### src/rtl/ieee754_sp_mul_pipe.sv
// Pipelined binary32 multiplier c = a * b, round-toward-zero; `FMUL_DENORM_EN keeps denormals, else DAZ/FTZ.
// Latency: a/b sampled at edge N appear on c after edge N+3; one operand pair accepted per cycle.
// Backpressure: none; operands are taken every cycle and results stream out unconditionally.
module ieee754_sp_mul_pipe (
    input  logic        clk,
    input  logic        rst,
    input  logic [31:0] a,
    input  logic [31:0] b,
    output logic [31:0] c
);

    // All-zero encoding is SP_ZERO so reset bubbles drain out as +0.
    typedef enum logic [1:0] {
        SP_ZERO = 2'd0,
        SP_NONE = 2'd1,
        SP_INF  = 2'd2,
        SP_NAN  = 2'd3
    } spec_t;

    logic [7:0]         ea, eb, ea_eff, eb_eff;
    logic [22:0]        fa, fb;
    logic               a_nan, b_nan, a_inf, b_inf, a_zero, b_zero;

    spec_t              sp1_d, sp1_q, sp2_q, sp3_q;
    logic               s1_d, s1_q, s2_q, s3_q;
    logic [23:0]        sa1_d, sb1_d, sa1_q, sb1_q;
    logic signed [9:0]  e1_d, e1_q, e2_q, e3_d, e3_q;
    logic [47:0]        p2_d, p2_q;
    logic [5:0]         lz;
    logic [23:0]        m3_d, m3_q;
    logic [31:0]        c_d, c_q;

    function automatic logic [5:0] lzc48(input logic [47:0] v);
        lzc48 = 6'd48;
        for (int i = 0; i < 48; i++) begin
            if (v[i]) lzc48 = 6'(47 - i);
        end
    endfunction

    assign ea = a[30:23];
    assign eb = b[30:23];
    assign fa = a[22:0];
    assign fb = b[22:0];

    // Stage 1: unpack and classify.
    always_comb begin
        a_nan  = (ea == 8'hFF) && (fa != 23'h0);
        b_nan  = (eb == 8'hFF) && (fb != 23'h0);
        a_inf  = (ea == 8'hFF) && (fa == 23'h0);
        b_inf  = (eb == 8'hFF) && (fb == 23'h0);
`ifdef FMUL_DENORM_EN
        a_zero = (ea == 8'h00) && (fa == 23'h0);
        b_zero = (eb == 8'h00) && (fb == 23'h0);
        sa1_d  = {(ea != 8'h00), fa};
        sb1_d  = {(eb != 8'h00), fb};
        ea_eff = (ea == 8'h00) ? 8'd1 : ea;
        eb_eff = (eb == 8'h00) ? 8'd1 : eb;
`else
        a_zero = (ea == 8'h00);
        b_zero = (eb == 8'h00);
        sa1_d  = {1'b1, fa};
        sb1_d  = {1'b1, fb};
        ea_eff = ea;
        eb_eff = eb;
`endif
        s1_d = a[31] ^ b[31];
        e1_d = $signed({2'b00, ea_eff}) + $signed({2'b00, eb_eff}) - 10'sd127;
        if (a_nan || b_nan)                           sp1_d = SP_NAN;
        else if ((a_zero && b_inf) || (a_inf && b_zero)) sp1_d = SP_NAN;
        else if (a_inf || b_inf)                      sp1_d = SP_INF;
        else if (a_zero || b_zero)                    sp1_d = SP_ZERO;
        else                                          sp1_d = SP_NONE;
    end

    // Stage 2: significand product.
    assign p2_d = {24'h0, sa1_q} * {24'h0, sb1_q};

    // Stage 3a: bring the leading one to bit 46, keep hidden bit plus 23 fraction bits.
    always_comb begin
        lz   = lzc48(p2_q);
        m3_d = (lz == 6'd0) ? p2_q[47:24] : 24'((p2_q << (lz - 6'd1)) >> 23);
        e3_d = e2_q + 10'sd1 - $signed({4'b0000, lz});
    end

    // Stage 3b: special-case select, overflow/underflow, pack.
    always_comb begin
        c_d = {s3_q, 31'h0};
        if (sp3_q == SP_NAN) begin
            c_d = 32'h7FC0_0000;
        end else if (sp3_q == SP_INF) begin
            c_d = {s3_q, 8'hFF, 23'h0};
        end else if (sp3_q == SP_ZERO || !m3_q[23]) begin
            c_d = {s3_q, 31'h0};
        end else if (e3_q >= 10'sd255) begin
            c_d = {s3_q, 8'hFF, 23'h0};
        end else if (e3_q <= 10'sd0) begin
`ifdef FMUL_DENORM_EN
            c_d = {s3_q, 8'h00, 23'(m3_q >> (10'sd1 - e3_q))};
`else
            c_d = {s3_q, 31'h0};
`endif
        end else begin
            c_d = {s3_q, e3_q[7:0], m3_q[22:0]};
        end
    end

    always_ff @(posedge clk) begin
        if (rst) begin
            sp1_q <= SP_ZERO; s1_q <= 1'b0; sa1_q <= '0; sb1_q <= '0; e1_q <= '0;
            sp2_q <= SP_ZERO; s2_q <= 1'b0; p2_q  <= '0; e2_q  <= '0;
            sp3_q <= SP_ZERO; s3_q <= 1'b0; m3_q  <= '0; e3_q  <= '0;
            c_q   <= '0;
        end else begin
            sp1_q <= sp1_d; s1_q <= s1_d; sa1_q <= sa1_d; sb1_q <= sb1_d; e1_q <= e1_d;
            sp2_q <= sp1_q; s2_q <= s1_q; p2_q  <= p2_d;  e2_q  <= e1_q;
            sp3_q <= sp2_q; s3_q <= s2_q; m3_q  <= m3_d;  e3_q  <= e3_d;
            c_q   <= c_d;
        end
    end

    assign c = c_q;

endmodule

### config.mk
export PLATFORM = asap7
export DESIGN_NAME = ieee754_sp_mul_pipe
export DESIGN_NICKNAME = d
export VERILOG_FILES = /design/src/rtl/ieee754_sp_mul_pipe.sv
export SDC_FILE = /design/constraint.sdc
export NUM_CORES = 2
export LEC_CHECK = 0
export BUFFER_PORTS_ARGS = -buffer_cell BUFx2_ASAP7_75t_R
export CAP_MARGIN = 20
export CORE_AREA = 1 1 27.3 27.5
export CORNER = WC
export DETAILED_ROUTE_END_ITERATION = 10
export DIE_AREA = 0 0 28.3 28.5
export PLACE_DENSITY = 0.9
export SLEW_MARGIN = 20
export SYNTH_ARGS = -nofsm -noshare
export SYNTH_HDL_FRONTEND = slang
export SYNTH_SLANG_ARGS = --single-unit
### constraint.sdc
# times in ps, capacitances in fF
create_clock -name clk -period 2790 [get_ports clk]
set_input_delay 558 -clock clk [delete_from_list [all_inputs] [get_ports clk]]
set_output_delay 558 -clock clk [all_outputs]
set_load 1 [all_outputs]
==> metrics <==
status complete, no violations; CORE AREA 687 µm²; Hold Crit Depth 1; critical path endpoint category register; die area 807 µm²; minimum setup slack in the final design 1040 ps; Die Y approximately 29 µm; diode count 0; Async S/R FF share, synth 0%; path type of the worst min-delay path reg -> reg; Hold EP e2_q[3]; Post-Syn Area per Cell approximately 0.11 µm²; RSZ-0062 raised after global routing no; post-DR vias/cell roughly 7.4; clock root buffer BUFx8; vias 28822; Layout Nets 4170; Cell Count, Final, Fillers Out between 3000 and 4000; M4 wire length 1500 µm; CP most frequent cell FAx1; first-pass GRT wire length roughly 14000 µm; post_cts resized 0; Total Power 626 µW; Max Clock Freq 0.571 GHz; 1st-iter DRT viols 931; fin crit share between 60% and 70%; wl on M2 approximately 2300 µm; pin count of the biggest net entering global routing 67; share of layout cells above drive strength 1 24.3%; H-tree depth 4; Syn Std Cell Area 412 µm²; Worst Path Required between 2000 and 3000 ps; port bufs a little under 100; Global Route Usage Sum 13.1%; die span in x between 20 and 30 µm; Leak Pwr approximately 4.6 µW; Slew @ Worst Pin 254 ps; Slowest-stage cell, CP FAx1; CTS tree built; Routed WL around 8600 µm; Final Slew Violations 0; GR Overflow Total 0; Yosys reg bits 190; GPL Wtd Cong 0.657; setup TNS 0 ps; clock insertion delay at the later pin of the skew report 122 ps; CP max FO 16; HPWL Detailed 6890 µm; Ports 98; DR WL/cell 2.22 µm; CTS Hold Bufs 0; Final Util 61.2%; Period minus WS final between 1500 and 2000 ps; r2r setup slk 1040 ps; Mapped Cells 3719; Max clock buf depth 2; Reg2Reg Depth 30; Inst Count DP 3841; reported max-cap violation count 0; M3 WL 4480 µm; Distinct cells, synth 43; worst vdd ir 1160 µV; Worst EP arrival 1851 ps; pwr dens about 1500 nW/µm²; CTS Buf Count 17; Row Count 97; Initial Util 59.9%; vias in the first global route 27675; worst clock skew approximately 14 ps; Syn. warnings 1; RR Endpoint p2_q[46]; Detail Route Antenna Nets 0; Final Hold Fails 0; Main synth FF type DFFHQNx1; clk slew on worst S/H paths roughly 23 ps; crit path launch type register; postcts setup bufs 0; First-pass DRT Iterations 5; worst r2r src sb1_q[7]; sequential-to-total area share from yosys stat 13.5%; Area growth syn-to-layout 2.20%; Crit path largest cell delay 152 ps; syn nets 4266; # setup viols final 0; number of remaining DRC errors 0; Crit Path Class reg -> reg; slew margin rel. 20.7%; Clock Sinks 190; Hold Path Origin e1_q[3]; Place WS 1078 ps
-- layer usage --
layer,up-vias,GRT usage (%),share of wire (%)
M1,9963,-,-
M2,15764,28.9,27
M3,2810,27.5,52
M4,279,4.34,17
M5,6,2.98,3.5
M6,0,0,0.035
M7,-,0,0
-- through the flow --
step | hold WS [ps] | instance area, µm²
final | 60.2 | 421
after global routing | 64.0 | 421
after CTS | 62.0 | 420
after detailed placement | 72.1 | 410
after global placement | 71.7 | 410
after floorplan | 71.3 | 412
-- power by group --
part	internal, µW	total [µW]	switching [µW]
Clock	40.1	71.5	31.2
Sequential	85.0	108	22.3
Combinational	214	446	229
Total	339	626	282
-- logic make-up (layout without fill, tap and decap cells) --
| kind of cell | after synthesis | count (layout) | share of synthesized area (%) |
|---|---|---|---|
| and+or+nand+nor | 1163 | 1163 | 25.2 |
| buffers and inverters | 1163 | 1080 | 14.2 |
| adders and majority gates | 516 | 516 | 25.0 |
| AOI/OAI and AO/OA | 467 | 467 | 13.6 |
| xor gates and xnor gates | 220 | 220 | 8.57 |
| DFF | 190 | 190 | 13.5 |
-- state kept, by name, indices dropped and copies added (netlist names) --
register and count:
s3_q 1, sb1_q 23, sa1_q 24, e3_q 10, e1_q 10, s1_q 1
p2_q 48, s2_q 1, sp3_q 2, e2_q 10, m3_q 24, sp2_q 2
sp1_q 2, c 32
-- layout by cell type (no fill, tap or decap), types with 10 or more instances in the layout --
cell type,count
MAJx2,35
AO22x1,21
OR4x1,23
AND3x1,68
AOI21x1,38
OA211x2,51
OR2x2,88
AND2x2,139
OAI21x1,46
FAx1,481
DFFHQNx2,47
OA22x2,29
OA21x2,62
NOR2x1,657
OAI22x1,14
BUFx16f,16
AO21x1,117
XOR2x2,87
OR5x1,11
NAND2x1,65
AOI211x1,10
AO221x1,17
OA222x2,33
XNOR2x2,133
DFFHQNx1,142
INVx1,915
OR3x1,75
BUFx2,128
AND4x1,21
-- worst max path at each step --
stage	end	slack, ps	depth (start not counted)	start
floorplan	p2_q[45]	1179	36	sa1_q[0]
global placement	p2_q[46]	1103	30	sb1_q[7]
detailed placement	p2_q[46]	1078	30	sb1_q[7]
CTS	p2_q[46]	1064	30	sb1_q[7]
global route	p2_q[46]	984	30	sb1_q[7]
finish	p2_q[46]	1040	30	sb1_q[7]
-- synthesized netlist by cell type (3+ instances only) --
| cell | number | area share (%) |
|---|---|---|
| BUFx2 | 234 | 4.1 |
| INVx1 | 916 | 9.7 |
| AOI211x1 | 10 | 0.42 |
| OAI22x1 | 14 | 0.50 |
| AO222x2 | 6 | 0.25 |
| BUFx3 | 8 | 0.17 |
| OAI21x1 | 46 | 1.3 |
| OR5x1 | 11 | 0.31 |
| NAND2x1 | 65 | 1.4 |
| NAND3x1 | 4 | 0.16 |
| XNOR2x2 | 133 | 5.2 |
| AND3x1 | 68 | 1.4 |
| AND2x2 | 139 | 3.0 |
| AOI21x1 | 38 | 1.1 |
| OR3x1 | 75 | 1.6 |
| OA31x2 | 4 | 0.21 |
| NOR2x1 | 657 | 14 |
| OR2x2 | 88 | 1.9 |
| AO32x1 | 8 | 0.23 |
| AO21x1 | 117 | 2.5 |
| NOR3x1 | 3 | 0.12 |
| AND5x1 | 6 | 0.17 |
| OA222x2 | 33 | 1.4 |
| OR4x1 | 23 | 0.57 |
| BUFx6f | 4 | 0.14 |
| OA211x2 | 51 | 1.4 |
| OA22x2 | 29 | 1.0 |
| OA21x2 | 62 | 1.5 |
| AOI221x1 | 4 | 0.20 |
| FAx1 | 481 | 24 |
| MAJx2 | 35 | 1.1 |
| AO221x1 | 17 | 0.60 |
| DFFHQNx1 | 190 | 13 |
| AO22x1 | 21 | 0.67 |
| XOR2x2 | 87 | 3.4 |
| AOI22x1 | 5 | 0.18 |
| AND4x1 | 21 | 0.52 |
-- cell type report --
type / instances / area [µm²]
multi-input cells: 2366 / 298
fillers: 2912 / 266
flip-flops and latches: 190 / 56.1
inverters: 916 / 40.1
repair buffers: 132 / 9.93
well taps: 243 / 7.09
clock buffers: 20 / 6.07
clock inverters: 12 / 3.69
-- critical path, delay by kind of cell, from the launching register on --
family / cells / cell delay, ps
XOR/XNOR: 1 / 84
flip-flops: 1 / 138
adder cells (fa/ha/maj): 7 / 593
buffers and inverters: 7 / 304
AND/OR/NAND/NOR: 4 / 188
AO/OA/AOI/OAI: 11 / 415
(Power assumes the default switching activity.)
